## config.mk

```make
export PLATFORM = asap7
export DESIGN_NAME = apb3_initiator_flat
export DESIGN_NICKNAME = d
export VERILOG_FILES = /design/src/rtl/apb3_pkg.sv /design/src/rtl/apb3_initiator_if.sv /design/src/rtl/apb3_timeout_ctr.sv /design/src/rtl/apb3_initiator.sv /design/src/flat_wrapper.sv
export SDC_FILE = /design/constraint.sdc
export NUM_CORES = 1
export LEC_CHECK = 0
export ABC_CLOCK_PERIOD_IN_PS = 420
export BUFFER_PORTS_ARGS = -buffer_cell BUFx3_ASAP7_75t_R
export CAP_MARGIN = 15
export CORE_ASPECT_RATIO = 1.25
export CORE_MARGIN = 0.5
export CORE_UTILIZATION = 55
export CORNER = BC
export CTS_CLUSTER_DIAMETER = 25
export DETAILED_ROUTE_END_ITERATION = 8
export GPL_TIMING_DRIVEN = 0
export PLACE_DENSITY_LB_ADDON = 0.05
export SLEW_MARGIN = 20
export SYNTH_ARGS = -nofsm -noshare
export SYNTH_HDL_FRONTEND = slang
export SYNTH_SLANG_ARGS = --single-unit
```

## constraint.sdc

```tcl
# times in ps, capacitances in fF
create_clock -name PCLK -period 420 [get_ports PCLK]
set_input_delay 0 -clock PCLK [delete_from_list [all_inputs] [get_ports PCLK]]
set_output_delay 0 -clock PCLK [all_outputs]
set_load 5 [all_outputs]
```

## src/rtl/apb3_pkg.sv

```systemverilog
// rtl/apb3_pkg.sv - shared types and defaults for the APB3 initiator
// Purpose: FSM state enum, default bus widths and timeout counter sizing helper.
// Ports: none (package).
package apb3_pkg;

  typedef enum logic [1:0] {
    IDLE   = 2'd0,
    SETUP  = 2'd1,
    ACCESS = 2'd2,
    RESP   = 2'd3
  } apb3_state_e;

  localparam int APB_AW = 32;
  localparam int APB_DW = 32;

  // A disabled timeout (0) still needs a 1-bit counter to keep widths legal.
  function automatic int ctr_width(input int cycles);
    return (cycles < 1) ? 1 : $clog2(cycles + 1);
  endfunction

endpackage

```

## src/rtl/apb3_initiator_if.sv

```systemverilog
// rtl/apb3_initiator_if.sv - command, response and APB3 signal bundle
// Purpose: groups the command channel, response channel and APB3 master port.
// Ports: master modport = initiator view (drives CMD_READY, RSP_*, PADDR/PSEL/PENABLE/PWRITE/PWDATA);
//        slave modport  = requester + completer view (drives CMD_*, RSP_READY, PRDATA/PREADY/PSLVERR).
interface apb3_initiator_if
  import apb3_pkg::*;
#(
  parameter int ADDR_WIDTH = APB_AW,
  parameter int DATA_WIDTH = APB_DW
);
  logic                  CMD_VALID;
  logic                  CMD_READY;
  logic                  CMD_WRITE;
  logic [ADDR_WIDTH-1:0] CMD_ADDR;
  logic [DATA_WIDTH-1:0] CMD_WDATA;

  logic                  RSP_VALID;
  logic                  RSP_READY;
  logic [DATA_WIDTH-1:0] RSP_RDATA;
  logic                  RSP_ERR;
  logic                  RSP_TIMEOUT;

  logic [ADDR_WIDTH-1:0] PADDR;
  logic                  PSEL;
  logic                  PENABLE;
  logic                  PWRITE;
  logic [DATA_WIDTH-1:0] PWDATA;
  logic [DATA_WIDTH-1:0] PRDATA;
  logic                  PREADY;
  logic                  PSLVERR;

  modport master (
    input  CMD_VALID, CMD_WRITE, CMD_ADDR, CMD_WDATA, RSP_READY, PRDATA, PREADY, PSLVERR,
    output CMD_READY, RSP_VALID, RSP_RDATA, RSP_ERR, RSP_TIMEOUT,
           PADDR, PSEL, PENABLE, PWRITE, PWDATA
  );

  modport slave (
    output CMD_VALID, CMD_WRITE, CMD_ADDR, CMD_WDATA, RSP_READY, PRDATA, PREADY, PSLVERR,
    input  CMD_READY, RSP_VALID, RSP_RDATA, RSP_ERR, RSP_TIMEOUT,
           PADDR, PSEL, PENABLE, PWRITE, PWDATA
  );

endinterface

```

## src/rtl/apb3_timeout_ctr.sv

```systemverilog
// rtl/apb3_timeout_ctr.sv - ACCESS-phase wait-state counter with expiry flag
// Purpose: counts stalled ACCESS cycles; expire_o marks the last allowed cycle.
// Ports: clk_i, rst_i (sync active-high), clr_i (zero count), en_i (count one cycle),
//        expire_o (count == TIMEOUT_CYCLES-1; never asserted when TIMEOUT_CYCLES == 0).
module apb3_timeout_ctr
  import apb3_pkg::*;
#(
  parameter int TIMEOUT_CYCLES = 256
) (
  input  logic clk_i,
  input  logic rst_i,
  input  logic clr_i,
  input  logic en_i,
  output logic expire_o
);

  localparam int            CW      = ctr_width(TIMEOUT_CYCLES);
  localparam bit            ENABLED = (TIMEOUT_CYCLES != 0);
  localparam logic [CW-1:0] LAST    = CW'((TIMEOUT_CYCLES == 0) ? 0 : TIMEOUT_CYCLES - 1);

  logic [CW-1:0] cnt_q;
  logic [CW-1:0] cnt_d;

  always_comb begin
    cnt_d = cnt_q;
    if (clr_i) begin
      cnt_d = '0;
    end else if (en_i) begin
      cnt_d = cnt_q + CW'(1);
    end
  end

  always_ff @(posedge clk_i) begin
    if (rst_i) begin
      cnt_q <= '0;
    end else begin
      cnt_q <= cnt_d;
    end
  end

  assign expire_o = ENABLED && (cnt_q == LAST);

endmodule

```

## src/rtl/apb3_initiator.sv

```systemverilog
// rtl/apb3_initiator.sv - single-outstanding command-to-APB3 initiator
// Purpose: accepts one command, runs APB3 SETUP/ACCESS, returns data/error/timeout on RSP.
// Ports: PCLK, PRESET (sync active-high), bus (apb3_initiator_if.master: CMD_*, RSP_*, APB3 master).
module apb3_initiator
  import apb3_pkg::*;
#(
  parameter int ADDR_WIDTH     = APB_AW,
  parameter int DATA_WIDTH     = APB_DW,
  parameter int TIMEOUT_CYCLES = 256
) (
  input  logic             PCLK,
  input  logic             PRESET,
  apb3_initiator_if.master bus
);

  apb3_state_e           state_q;
  logic [ADDR_WIDTH-1:0] paddr_q;
  logic [DATA_WIDTH-1:0] pwdata_q;
  logic                  pwrite_q;
  logic                  psel_q;
  logic                  penable_q;
  logic                  rsp_valid_q;
  logic [DATA_WIDTH-1:0] rsp_rdata_q;
  logic                  rsp_err_q;
  logic                  rsp_timeout_q;

  logic tmo_clr;
  logic tmo_en;
  logic tmo_expire;

  // SETUP always precedes ACCESS, so clearing there zeroes the count on ACCESS entry.
  assign tmo_clr = (state_q == SETUP);
  assign tmo_en  = (state_q == ACCESS) && !bus.PREADY;

  apb3_timeout_ctr #(
    .TIMEOUT_CYCLES(TIMEOUT_CYCLES)
  ) u_tmo (
    .clk_i   (PCLK),
    .rst_i   (PRESET),
    .clr_i   (tmo_clr),
    .en_i    (tmo_en),
    .expire_o(tmo_expire)
  );

  always_ff @(posedge PCLK) begin
    if (PRESET) begin
      state_q       <= IDLE;
      paddr_q       <= '0;
      pwdata_q      <= '0;
      pwrite_q      <= 1'b0;
      psel_q        <= 1'b0;
      penable_q     <= 1'b0;
      rsp_valid_q   <= 1'b0;
      rsp_rdata_q   <= '0;
      rsp_err_q     <= 1'b0;
      rsp_timeout_q <= 1'b0;
    end else begin
      unique case (state_q)
        IDLE: begin
          if (bus.CMD_VALID) begin
            paddr_q  <= bus.CMD_ADDR;
            pwdata_q <= bus.CMD_WDATA;
            pwrite_q <= bus.CMD_WRITE;
            psel_q   <= 1'b1;
            state_q  <= SETUP;
          end
        end
        SETUP: begin
          penable_q <= 1'b1;
          state_q   <= ACCESS;
        end
        ACCESS: begin
          // PREADY is checked first so a completion on the final count beats the abort.
          if (bus.PREADY) begin
            rsp_rdata_q   <= pwrite_q ? '0 : bus.PRDATA;
            rsp_err_q     <= bus.PSLVERR;
            rsp_timeout_q <= 1'b0;
            psel_q        <= 1'b0;
            penable_q     <= 1'b0;
            rsp_valid_q   <= 1'b1;
            state_q       <= RESP;
          end else if (tmo_expire) begin
            rsp_rdata_q   <= '0;
            rsp_err_q     <= 1'b1;
            rsp_timeout_q <= 1'b1;
            psel_q        <= 1'b0;
            penable_q     <= 1'b0;
            rsp_valid_q   <= 1'b1;
            state_q       <= RESP;
          end
        end
        RESP: begin
          if (bus.RSP_READY) begin
            rsp_valid_q <= 1'b0;
            state_q     <= IDLE;
          end
        end
        default: state_q <= IDLE;
      endcase
    end
  end

  assign bus.CMD_READY   = (state_q == IDLE);
  assign bus.PADDR       = paddr_q;
  assign bus.PWDATA      = pwdata_q;
  assign bus.PWRITE      = pwrite_q;
  assign bus.PSEL        = psel_q;
  assign bus.PENABLE     = penable_q;
  assign bus.RSP_VALID   = rsp_valid_q;
  assign bus.RSP_RDATA   = rsp_rdata_q;
  assign bus.RSP_ERR     = rsp_err_q;
  assign bus.RSP_TIMEOUT = rsp_timeout_q;

endmodule

```

## src/flat_wrapper.sv

```systemverilog
// flat-port wrapper written by rule: the top's interface ports become plain ports
module apb3_initiator_flat import apb3_pkg::*;
#(
  parameter int ADDR_WIDTH     = APB_AW,
  parameter int DATA_WIDTH     = APB_DW,
  parameter int TIMEOUT_CYCLES = 256
)
  (PCLK, PRESET, bus_CMD_VALID, bus_CMD_WRITE, bus_CMD_ADDR, bus_CMD_WDATA, bus_RSP_READY, bus_PRDATA, bus_PREADY, bus_PSLVERR, bus_CMD_READY, bus_RSP_VALID, bus_RSP_RDATA, bus_RSP_ERR, bus_RSP_TIMEOUT, bus_PADDR, bus_PSEL, bus_PENABLE, bus_PWRITE, bus_PWDATA);
  apb3_initiator_if #(.ADDR_WIDTH(ADDR_WIDTH), .DATA_WIDTH(DATA_WIDTH)) bus_i ();
  input  logic PCLK;
  input  logic PRESET;
  input wire logic [$bits(bus_i.CMD_VALID)-1:0] bus_CMD_VALID;
  input wire logic [$bits(bus_i.CMD_WRITE)-1:0] bus_CMD_WRITE;
  input wire logic [$bits(bus_i.CMD_ADDR)-1:0] bus_CMD_ADDR;
  input wire logic [$bits(bus_i.CMD_WDATA)-1:0] bus_CMD_WDATA;
  input wire logic [$bits(bus_i.RSP_READY)-1:0] bus_RSP_READY;
  input wire logic [$bits(bus_i.PRDATA)-1:0] bus_PRDATA;
  input wire logic [$bits(bus_i.PREADY)-1:0] bus_PREADY;
  input wire logic [$bits(bus_i.PSLVERR)-1:0] bus_PSLVERR;
  output wire logic [$bits(bus_i.CMD_READY)-1:0] bus_CMD_READY;
  output wire logic [$bits(bus_i.RSP_VALID)-1:0] bus_RSP_VALID;
  output wire logic [$bits(bus_i.RSP_RDATA)-1:0] bus_RSP_RDATA;
  output wire logic [$bits(bus_i.RSP_ERR)-1:0] bus_RSP_ERR;
  output wire logic [$bits(bus_i.RSP_TIMEOUT)-1:0] bus_RSP_TIMEOUT;
  output wire logic [$bits(bus_i.PADDR)-1:0] bus_PADDR;
  output wire logic [$bits(bus_i.PSEL)-1:0] bus_PSEL;
  output wire logic [$bits(bus_i.PENABLE)-1:0] bus_PENABLE;
  output wire logic [$bits(bus_i.PWRITE)-1:0] bus_PWRITE;
  output wire logic [$bits(bus_i.PWDATA)-1:0] bus_PWDATA;
  assign bus_i.CMD_VALID = bus_CMD_VALID;
  assign bus_i.CMD_WRITE = bus_CMD_WRITE;
  assign bus_i.CMD_ADDR = bus_CMD_ADDR;
  assign bus_i.CMD_WDATA = bus_CMD_WDATA;
  assign bus_i.RSP_READY = bus_RSP_READY;
  assign bus_i.PRDATA = bus_PRDATA;
  assign bus_i.PREADY = bus_PREADY;
  assign bus_i.PSLVERR = bus_PSLVERR;
  assign bus_CMD_READY = bus_i.CMD_READY;
  assign bus_RSP_VALID = bus_i.RSP_VALID;
  assign bus_RSP_RDATA = bus_i.RSP_RDATA;
  assign bus_RSP_ERR = bus_i.RSP_ERR;
  assign bus_RSP_TIMEOUT = bus_i.RSP_TIMEOUT;
  assign bus_PADDR = bus_i.PADDR;
  assign bus_PSEL = bus_i.PSEL;
  assign bus_PENABLE = bus_i.PENABLE;
  assign bus_PWRITE = bus_i.PWRITE;
  assign bus_PWDATA = bus_i.PWDATA;
  apb3_initiator #(.ADDR_WIDTH(ADDR_WIDTH), .DATA_WIDTH(DATA_WIDTH), .TIMEOUT_CYCLES(TIMEOUT_CYCLES)) u_core (.PCLK(PCLK), .PRESET(PRESET), .bus(bus_i));
endmodule
```

==> qor.yml, run 1 <==
outcome:
  status: "did not finish"
  flow.stopped_at: "global routing"
  error: "[ERROR DPL-0033] detailed placement checks failed during check placement."
synthesis:
  post-synth-top-count-cell: "DFFHQNx1"
  synthCells: 554
  synth-seq-cells: 113
  synthTopCellsByArea: "DFFHQNx1 (47%), OA211x2 (11%), AO21x1 (9.0%)"
  syn_area_um2: 70.7
  synth_warnings: 1
  synthTopCellsByCount: "DFFHQNx1 (113), INVx1 (109), AO21x1 (73)"
  yosys.area.top_type: "DFFHQNx1"
  synth_nets: 657
  async_reset_ff_share_pct: 0
  syn_avg_cell_area_um2: 0.128
  ys_types: 30
  synth_top_flop_cell: "DFFHQNx1"
  seq_area_frac_synth_pct: 46.6
  yosysTopAreaCellShare_pct: 46.6
grt:
  grt_max_degree: 17
clocking:
  numCtsBuffers: 17
  clkSinkCount: 113
  cts_buffer_depth: 2
  htreeDepth: 4
  root_buffer: "BUFx4"
  cts_setup_buffers: 0
placed_design:
  post-dp-hpwl_um: 1180
  place_congestion: 0.596
  port_buffers: 204
die:
  die_w_um: 11.1
  num_rows: 46
  ioPinCount: 206
  die_y_um: 13.7
  floorplan.initialDensity_pct: 56.4
[logic make-up after synthesis]
group,Yosys count,share of synthesized area (%)
buffers and inverters,161,12.8
AO/OA/AOI/OAI,182,26.6
flip-flops,113,46.6
AND/OR/NAND/NOR,96,13.5
XOR/XNOR,2,0.454
[metrics by stage]
step / util (%) / cell area, um2 / hold slack [ps] / std cells / setup slack (ps)
CTS: 87.1 / 109 / -40.6 / 1057 / 205
detailed placement: 72.8 / 91.3 / 21.6 / 850 / 230
global placement: 72.8 / 91.3 / 21.5 / 850 / 231
floorplan: - / 70.7 / 8.00 / 554 / 239
[what timing repair did]
| action | CTS |
|---|---|
| hold buffers | 177 |
| resized for setup | 0 |
| endpoints found under the hold margin | 109 |
==> inputs of run 2 (changes only) <==
Settings changed: CORE_ASPECT_RATIO 1.25 to not set, CORE_UTILIZATION 55 to 40, CTS_CLUSTER_DIAMETER 25 to not set, PLACE_DENSITY_LB_ADDON 0.05 to 0.15.
==> run 2 against run 1 <==
Compared with the run above:
- the run now ends clean
- synthesized area unchanged
- synthesized cell count unchanged
==> qor.yml, run 2 <==
worst_setup_path:
  r2r_cells: 8
  crit_type: "flop to primary output"
  r2r-start: "u_core.state_q[1]"
  cp_common_cell: "BUFx3"
  cp.arrival_ps: 217
  crit_chain: "BUFx3 -> AND2x2 -> BUFx2 -> BUFx3 -> BUFx3"
  critPathSlowestCell: "DFFHQNx1"
  rr_endpoint: "u_core.bus.RSP_RDATA[21]"
  endpoint_kind: "primary output"
  cp.required_ps: 420
  path_max_fanout: 10
  cp-start-kind: "flop"
  cp_slowest_stage_delay_ps: 37
  r2r_setup_slack_ps: 210
route:
  first_iter_violations: 222
  ant_nets: 0
  vias: 7704
  wl_m4_um: 201
  drt-pass1-iter-count: 4
  routedWlPerCell_um: 1.67
  vias_per_cell: 6.09
  wl_m2_um: 748
  route.detailed.drc: 0
  route.m3.wl_um: 1090
  wl_um: 2120
synthesis:
  yosysTopAreaCellShare_pct: 46.6  # unchanged
  post-synth-top-count-cell: "DFFHQNx1"
  synthCells: 554  # unchanged
  synth_warnings: 1  # unchanged
  synth_top_flop_cell: "DFFHQNx1"
  synth_comb_area_leader: "compound AO/OA/AOI/OAI gates"
  synth-seq-cells: 113  # unchanged
  seq_area_frac_synth_pct: 46.6  # unchanged
  synthTopCellsByArea: "DFFHQNx1 (47%), OA211x2 (11%), AO21x1 (9.0%)"
  yosys.area.top_type: "DFFHQNx1"
  syn_area_um2: 70.7  # unchanged
  ys_types: 30  # unchanged
  async_reset_ff_share_pct: 0  # unchanged
  yosys.area_share.adder_pct: 0  # unchanged
  synthXorXnorAreaFrac_pct: 0.454  # unchanged
  synth_nets: 657  # unchanged
  synth-simple-area-share_pct: 13.5  # unchanged
  syn_avg_cell_area_um2: 0.128  # unchanged
  synthTopCellsByCount: "DFFHQNx1 (113), INVx1 (109), AO21x1 (73)"
  synth_compound_area_share_pct: 26.6  # unchanged
final_layout:
  num-fill-cells: 761
  antennaDiodeCount: 0
  final_common_cell: "BUFx2"
  final_cell_mix: "BUFx2 (423), BUFx3 (206), DFFHQNx1 (113)"
  final_core_util_pct: 71.4
  multi_input_area_um2: 28.7
  drive_gt1_share_pct: 66.2
  syn_to_final_growth_pct: 76.6
  layout.nets: 1257
  layout.cells.non_filler: 1265
  seq_area_um2: 33.0
outcome:
  status: "finished, final reports clean"
sta:
  maxSlewHeadroom_pct: 85.8
  setup_ws_ps: 203
  fin_crit_sh_pct: 51.6
  tightest_slew_ps: 45.3
  setup_viol: 0
  drv_slew: 0
  final-hold-violation-count: 0
  fin_crit_ps: 217
  skew_ps: 2.71
  fmax_mhz: 4610
  rsz0062_at_grt: "false"
  fin_tns_setup_ps: 0
clocking:
  path_clk_slew_ps: 10
  cts_buffer_depth: 2  # unchanged
  clkSinkCount: 113  # unchanged
  root_buffer: "BUFx4"
  cts_tree: "done"
  numCtsBuffers: 17  # unchanged
  worstSkewPairLatency_ps: 60
  cts-resized-gates: 0  # unchanged
  cts_setup_buffers: 0  # unchanged
  htreeDepth: 4  # unchanged
  ctsHoldBuffers: 180  # +1.7%
placed_design:
  port_buffers: 204  # unchanged
  post-dp-hpwl_um: 1200  # +2.0%
  place_ws_ps: 229  # -1.08 ps
  dp_cells: 856  # +0.71%
  place_congestion: 0.553  # -7.2%
die:
  ioPinCount: 206  # unchanged
  num_rows: 49  # +6.5%
  floorplan.initialDensity_pct: 40.4  # -16 points
  die_w_um: 14.3  # +28%
  dieArea_um2: 204
  coreArea_um2: 175
  die_y_um: 14.3  # +4.5%
min_path:
  hp-class: "primary input to flop"
  hp-start: "bus_PREADY"
  min_to: "u_core.u_tmo.cnt_q[5]"
  whs_path_depth: 4
power_and_ir_drop:
  p_per_area_nw_per_um2: 12700
  peakVddDrop_mv: 4.11
  total_power_mw: 1.59
  p_leak_nw: 80.5
run:
  max-cap-violations: 0
grt:
  grt_first_pass_wirelength_um: 2950
  grt_pass1_vias: 6693
  track_usage_pct: 10.9
  gr-total-overflow: 0
  grt_max_degree: 17
-- run 2: cell counts after synthesis --
Identical to the previous run, type by type.
-- run 2: worst max path at each step --
stage / start / end / depth (start not counted)
after global placement: u_core.u_tmo.cnt_q[0] / u_core.bus.RSP_RDATA[9] / 6
final: u_core.state_q[1] / bus_CMD_READY / 5
after global routing: u_core.state_q[1] / bus_CMD_READY / 5
after floorplan: u_core.u_tmo.cnt_q[0] / u_core.bus.RSP_RDATA[10] / 6
after CTS: u_core.state_q[1] / bus_CMD_READY / 5
after detailed placement: u_core.u_tmo.cnt_q[0] / u_core.bus.RSP_RDATA[14] / 6
-- run 2: final cells by class --
cell class | instances | share of cell area, %
well taps | 98 | 2.29
multi-input cells | 280 | 23.0
plain buffers | 52 | 3.42
flip-flops and latches | 113 | 26.4
clock inverters | 4 | 0.233
repair buffers | 581 | 36.3
clock buffers | 28 | 4.58
inverters | 109 | 3.82
-- run 2: where the power goes --
part           internal [mW]  leakage (nW)  switching, mW
logic                  0.270          56.5          0.254
clock network          0.381          5.62          0.181
registers              0.482          18.4         0.0174
total                   1.13          80.5          0.453
-- run 2: per-layer routing --
layer | up-vias | GRT usage [%] | part of all wire [%]
M7 | - | 0 | 0.047
M6 | 2 | 0 | 0
M5 | 2 | 4.50 | 3.4
M4 | 125 | 4.84 | 9.5
M3 | 511 | 21.4 | 52
M2 | 3971 | 22.7 | 35
M1 | 3093 | - | -
-- run 2: cells by family (layout without fill, tap and decap cells) --
group | after synthesis | count (layout)
flops | 113 | 113
simple gates | 96 | 96
buf+inv | 161 | 774
xor+xnor | 2 | 2
compound gates | 182 | 182
-- run 2: stage by stage --
stage | hold WS, ps | cell area, um2
after floorplan | 8.00 | 70.7
after global placement | 21.6 | 91.4
after detailed placement | 21.7 | 91.4
after CTS | -41.9 | 111
after global routing | 0.357 | 125
final | 2.37 | 125
-- run 2: worst max-delay path, delay by kind of cell (launching register included) --
family / cells / cell delay [ps]
buffers and inverters: 4 / 90
and+or+nand+nor: 1 / 24
DFF: 1 / 37
No activity file was read; power rests on OpenSTA's default activity.
==> inputs of run 3 (changes only) <==
Settings changed: ABC_CLOCK_PERIOD_IN_PS 420 to 190.
Clock period 420 ps to 190 ps, I/O delays scaled along.
==> run 3 against run 2 <==
Compared with the run above:
- combinational power grew 120%
- clock-buffer cell count is the same
- sequential power grew 120%
- largest cell class unchanged
- critical endpoint is now u_core.bus.RSP_RDATA[27]
==> qor.yml, run 3 (same netlist as run 2, synthesis figures left out) <==
run:
  max-cap-violations: 0  # unchanged
die:
  dieArea_um2: 204  # unchanged
  num_rows: 49  # unchanged
  floorplan.initialDensity_pct: 40.4  # unchanged
  die_w_um: 14.3  # unchanged
  coreArea_um2: 175  # unchanged
  ioPinCount: 206  # unchanged
  die_y_um: 14.3  # unchanged
placed_design:
  postPlaceCellArea_um2: 91.4  # unchanged
  port_buffers: 204  # unchanged
  post-dp-hpwl_um: 1200  # unchanged
  place_congestion: 0.553  # unchanged
route:
  ant_nets: 0  # unchanged
  drt-pass1-iter-count: 4  # unchanged
  wl_um: 2180  # +3.1%
  vias_per_cell: 6.13  # +0.73%
  first_iter_violations: 218  # -1.8%
  vias: 7736  # +0.42%
  routedWlPerCell_um: 1.73  # +3.4%
  route.detailed.drc: 0  # unchanged
sta:
  drv_slew: 0  # unchanged
  setup_viol: 0  # unchanged
  fmax_mhz: 5310
  skew_ps: 2.63  # -0.0869 ps
  final-hold-violation-count: 0  # unchanged
  maxSlewHeadroom_pct: 85.7  # -0.14 points
  fin_crit_ps: 188
  fin_crit_sh_pct: 99.1
  tightest_slew_ps: 45.7  # +0.437 ps
worst_setup_path:
  endpoint_kind: "flop"
  cp_slowest_stage_delay_ps: 38  # about the same
  cp-start-kind: "flop"
  r2r_setup_slack_ps: 2  # -208 ps
  crit_chain: "BUFx6f -> INVx1 -> AND2x2 -> BUFx2 -> AND5x1 -> AO21x2"
  rr_endpoint: "u_core.bus.RSP_RDATA[27]"
  crit_type: "flop to flop"
  r2r-start: "u_core.state_q[1]"
  path_max_fanout: 10  # unchanged
  cp.arrival_ps: 239  # +22 ps
  crit_family: "buffers and inverters"
  r2r_cells: 6  # -2
  critPathSlowestCell: "DFFHQNx1"
  critPathBufInv: 3  # -1
  cp.required_ps: 240  # -180 ps
final_layout:
  multi_input_area_um2: 28.8  # +0.20%
  drive_gt1_share_pct: 66.1  # -0.12 points
  final_common_cell: "BUFx2"
  final_core_util_pct: 71.4  # about the same
  antennaDiodeCount: 0  # unchanged
  layout.nets: 1253  # -0.32%
  final_cell_mix: "BUFx2 (412), BUFx3 (210), DFFHQNx1 (113)"
  fin_area_um2: 125  # about the same
  seq_area_um2: 33.0  # unchanged
  syn_to_final_growth_pct: 76.7  # about the same
  num-fill-cells: 763  # +0.26%
power_and_ir_drop:
  p_leak_nw: 80.1  # -0.45%
  p_per_area_nw_per_um2: 28100  # +120%
  peakVddDrop_mv: 9.95  # +140%
clocking:
  cts_buffer_depth: 2  # unchanged
  numCtsBuffers: 17  # unchanged
  cts_tree: "done"
  path_clk_slew_ps: 10  # about the same
  root_buffer: "BUFx4"
  clkSinkCount: 113  # unchanged
  htreeDepth: 4  # unchanged
  worstSkewPairLatency_ps: 60  # about the same
grt:
  top_usage_layer: "M2"
  grtUsagem2_pct: 22.7  # +0.028 points
  use_m3_pct: 21.7  # +0.28 points
  grt_max_degree: 20  # +3
  track_usage_pct: 11.0  # +0.091 points
  use_m4_pct: 4.98  # +0.13 points
  grt_first_pass_wirelength_um: 2980  # +0.78%
  grt_pass1_vias: 6729  # +0.54%
  gr-total-overflow: 0  # unchanged
min_path:
  hp-class: "primary input to flop"
  whs_path_depth: 4  # unchanged
  min_to: "u_core.u_tmo.cnt_q[5]"
  hp-start: "bus_PREADY"
outcome:
  status: "finished, final reports clean"
-- run 3: tightest hold or removal path, delay by kind of cell --
family                 cells  cell delay, ps
buffers and inverters      2              22
AND/OR/NAND/NOR            2              39
-- run 3: cell type report --
class,instances,area share [%]
timing repair buffer,578,36.2
sequential,113,26.4
inverter,109,3.82
clock buffer,28,4.57
tap,98,2.29
multi-input combinational,280,23.0
clock inverter,4,0.233
buffer,51,3.51
-- run 3: where the power goes --
group | total (mW) | switching, mW | internal (mW)
clock | 1.24 | 0.399 | 0.843
combinational | 1.17 | 0.566 | 0.601
sequential | 1.10 | 0.0389 | 1.06
total | 3.51 | 1.00 | 2.51
-- run 3: per-stage QoR --
stage / setup TNS [ps] / total power [mW] / setup WS (ps) / std cells / hold slack (ps)
after floorplan: 0 / 1.78 / 9.45 / 554 / 8.00
after global placement: -6.59 / 2.04 / -0.842 / 856 / 21.6
after detailed placement: -5.48 / 2.05 / -1.03 / 856 / 21.7
after CTS: 0 / 3.40 / 2.16 / 1066 / -41.7
after global routing: -2.54 / 3.59 / -0.892 / 1261 / 0.195
final: 0 / 3.51 / 1.66 / 1261 / 2.29
-- run 3: per-layer routing --
layer,wire length [um],vias up
M1,-,3085
M7,0,-
M2,749,3981
M3,1140,535
M6,0,0
M4,215,135
M5,81,0
-- run 3: worst max path at each step --
stage | startpoint | endpoint | slack, ps | depth (start not counted)
floorplan | u_core.u_tmo.cnt_q[0] | u_core.bus.RSP_RDATA[10] | 9 | 6
global placement | u_core.u_tmo.cnt_q[0] | u_core.bus.RSP_RDATA[9] | -0.8 | 6
detailed placement | u_core.u_tmo.cnt_q[0] | u_core.bus.RSP_RDATA[14] | -1 | 6
CTS | u_core.state_q[1] | u_core.bus.RSP_RDATA[27] | 2 | 6
global route | u_core.state_q[1] | u_core.bus.RSP_RDATA[12] | -0.9 | 6
finish | u_core.state_q[1] | u_core.bus.RSP_RDATA[27] | 2 | 6
-- run 3: what timing repair did --
| action | in CTS | in global routing |
|---|---|---|
| setup buffers | 1 | 1 |
| endpoints found under the hold margin | 109 | 109 |
| setup endpoints to repair | 21 | 55 |
| hold buffers | 178 | 194 |
| resized for setup | 5 | 7 |
| pin swaps | 1 | 1 |
==> inputs of run 4 (changes only) <==
Settings changed: CORE_UTILIZATION 40 to 45.
==> run 4 against run 3 <==
Compared with the run above:
- sequential cell count stayed put
- non-clock buffer count is 2 higher
- setup slack better by 0.53 ps
- routed wire length is 3.4% higher
- power is 5.3% lower
- via count is 1.7% higher
- cell area is 0.85% lower
- die area is 10% lower
- worst hold slack better by 0.28 ps
- sequential power hardly changed
- sequential share of layout area is 0.23 points higher
- utilization is 8.6 points higher
- critical endpoint is now u_core.bus.RSP_RDATA[5]
- highest routed layer unchanged
==> qor.yml, run 4 (same netlist as run 2, synthesis figures left out) <==
worst_setup_path:
  crit_start: "u_core.state_q[1]"
  r2r-start: "u_core.state_q[1]"
  cp-start-kind: "flop"
  crit_chain: "BUFx6f -> INVx1 -> AND2x2 -> BUFx2 -> AND5x1 -> AO21x2"
  crit_type: "flop to flop"
  cp.arrival_ps: 239  # about the same
  cp_slowest_stage_delay_ps: 37  # -2 ps
  crit_family: "buffers and inverters"
  critPathBufInv: 3  # unchanged
  path_max_fanout: 10  # unchanged
  rr_endpoint: "u_core.bus.RSP_RDATA[5]"
  cp.required_ps: 241  # about the same
  r2r_cells: 6  # unchanged
  endpoint_kind: "flop"
  cp-endpoint: "u_core.bus.RSP_RDATA[5]"
  crit_cells: 6  # unchanged
  r2r_setup_slack_ps: 2  # about the same
  critPathSlowestCell: "DFFHQNx1"
die:
  ioPinCount: 206  # unchanged
  floorplan.initialDensity_pct: 45.7  # +5.2 points
  die_w_um: 13.5  # -5.3%
  die_y_um: 13.5  # -5.3%
  coreArea_um2: 155  # -11%
  num_rows: 46  # -6.1%
  dieArea_um2: 183  # -10%
sta:
  drv_slew: 0  # unchanged
  fin_crit_ps: 188  # -0.526 ps
  final-hold-violation-count: 0  # unchanged
  setup_viol: 0  # unchanged
  maxSlewHeadroom_pct: 85.3  # -0.41 points
  skew_ps: 3.44  # +0.813 ps
  setup_ws_ps: 2.19  # +0.526 ps
  fmax_mhz: 5320  # +0.28%
  fin_tns_setup_ps: 0  # unchanged
  fin_crit_sh_pct: 98.8  # -0.28 points
  tightest_slew_ps: 47.1  # +1.30 ps
placed_design:
  port_buffers: 204  # unchanged
  place_congestion: 0.563  # +1.7%
  post-dp-hpwl_um: 1190  # -0.82%
  dp_cells: 850  # -0.70%
  place_ws_ps: -0.454  # +0.580 ps
route:
  ant_nets: 0  # unchanged
  vias: 7866  # +1.7%
  drt-pass1-iter-count: 4  # unchanged
  route.m3.wl_um: 1180  # +3.6%
  routedWlPerCell_um: 1.80  # +3.9%
  vias_per_cell: 6.27  # +2.2%
  wl_m4_um: 229  # +6.5%
  route.detailed.drc: 0  # unchanged
  wl_um: 2260  # +3.4%
  wl_m2_um: 744  # -0.67%
  first_iter_violations: 132  # -39%
final_layout:
  layout.nets: 1255  # +0.16%
  layout.cells.non_filler: 1255  # -0.48%
  drive_gt1_share_pct: 66.1  # unchanged
  syn_to_final_growth_pct: 75.2
  final_cell_mix: "BUFx2 (416), BUFx3 (211), DFFHQNx1 (113)"
  antennaDiodeCount: 0  # unchanged
  seq_area_um2: 33.0  # unchanged
  final_common_cell: "BUFx2"
  num-fill-cells: 649  # -15%
  multi_input_area_um2: 28.8  # unchanged
grt:
  track_usage_pct: 12.6  # +1.6 points
  grt_pass1_vias: 6740  # +0.16%
  grt_max_degree: 20  # unchanged
  grt_first_pass_wirelength_um: 2980  # about the same
  gr-total-overflow: 0  # unchanged
clocking:
  root_buffer: "BUFx4"
  cts_tree: "done"
  htreeDepth: 4  # unchanged
  clkSinkCount: 113  # unchanged
  path_clk_slew_ps: 10  # about the same
  numCtsBuffers: 17  # unchanged
  cts_buffer_depth: 2  # unchanged
  worstSkewPairLatency_ps: 60  # about the same
power_and_ir_drop:
  peakVddDrop_mv: 9.85  # -1.0%
  p_leak_nw: 79.4  # -0.90%
  total_power_mw: 3.33  # -5.3%
  p_per_area_nw_per_um2: 26800  # -4.5%
outcome:
  status: "finished, final reports clean"
min_path:
  hp-class: "primary input to flop"
run:
  max-cap-violations: 0  # unchanged
run 4: power breakdown:
group | switching (mW) | internal, mW | leakage, nW
Sequential | 0.0391 | 1.07 | 18.4
Combinational | 0.569 | 0.604 | 56.6
Clock | 0.374 | 0.673 | 4.47
Total | 0.983 | 2.34 | 79.4
run 4: how the worst min path moves through the flow:
stage	startpoint	cells after the start	endpoint	slack, ps
2_1_floorplan	bus_RSP_READY	2	u_core.state_q[0]	8
3_3_place_gp	bus_CMD_WDATA[27]	2	u_core.bus.PWDATA[27]	22
3_5_place_dp	bus_CMD_WDATA[20]	2	u_core.bus.PWDATA[20]	22
4_1_cts	bus_CMD_WDATA[29]	2	u_core.bus.PWDATA[29]	-42
5_1_grt	bus_PRDATA[16]	6	u_core.bus.RSP_RDATA[16]	1
6_report	bus_RSP_READY	7	u_core.bus.RSP_VALID	3
run 4: layer usage:
metal	GRT usage [%]	vias up	part of all wire, %
M7	0	-	0
M6	0	0	0
M5	4.36	0	4.7
M4	4.71	148	10
M3	25.4	601	52
M2	27.0	4030	33
M1	-	3087	-
run 4: timing repair:
item / in CTS / in global routing
hold buffers: 178 / 193
setup buffers: 1 / 4
setup endpoints to repair: 15 / 56
pin swaps: 0 / 1
hold endpoints to repair: 109 / 109
cloned: 0 / 0
gates resized for setup: 4 / 7
run 4: per-stage QoR:
step	area [um2]	util, %	hold WS, ps
final	124	80.0	2.57
after global routing	124	80.0	0.965
after CTS	109	70.5	-41.7
after detailed placement	91.3	58.9	21.6
after global placement	91.3	58.9	21.5
after floorplan	70.7	-	8.00
run 4: layout make-up:
cell class / count / area share, %
Multi-Input combinational cell: 280 / 23.2
Timing Repair Buffer: 580 / 36.6
Sequential cell: 113 / 26.6
Buffer: 51 / 3.54
Tap cell: 92 / 2.17
Clock inverter: 3 / 0.177
Clock buffer: 27 / 3.80
Inverter: 109 / 3.85
run 4: worst reg2reg max path, stage by stage (launching register included):
cell,delay (ps)
DFFHQNx1,37
BUFx6f,17
INVx1,24
AND2x2,26
BUFx2,26
AND5x1,34
AO21x2,13
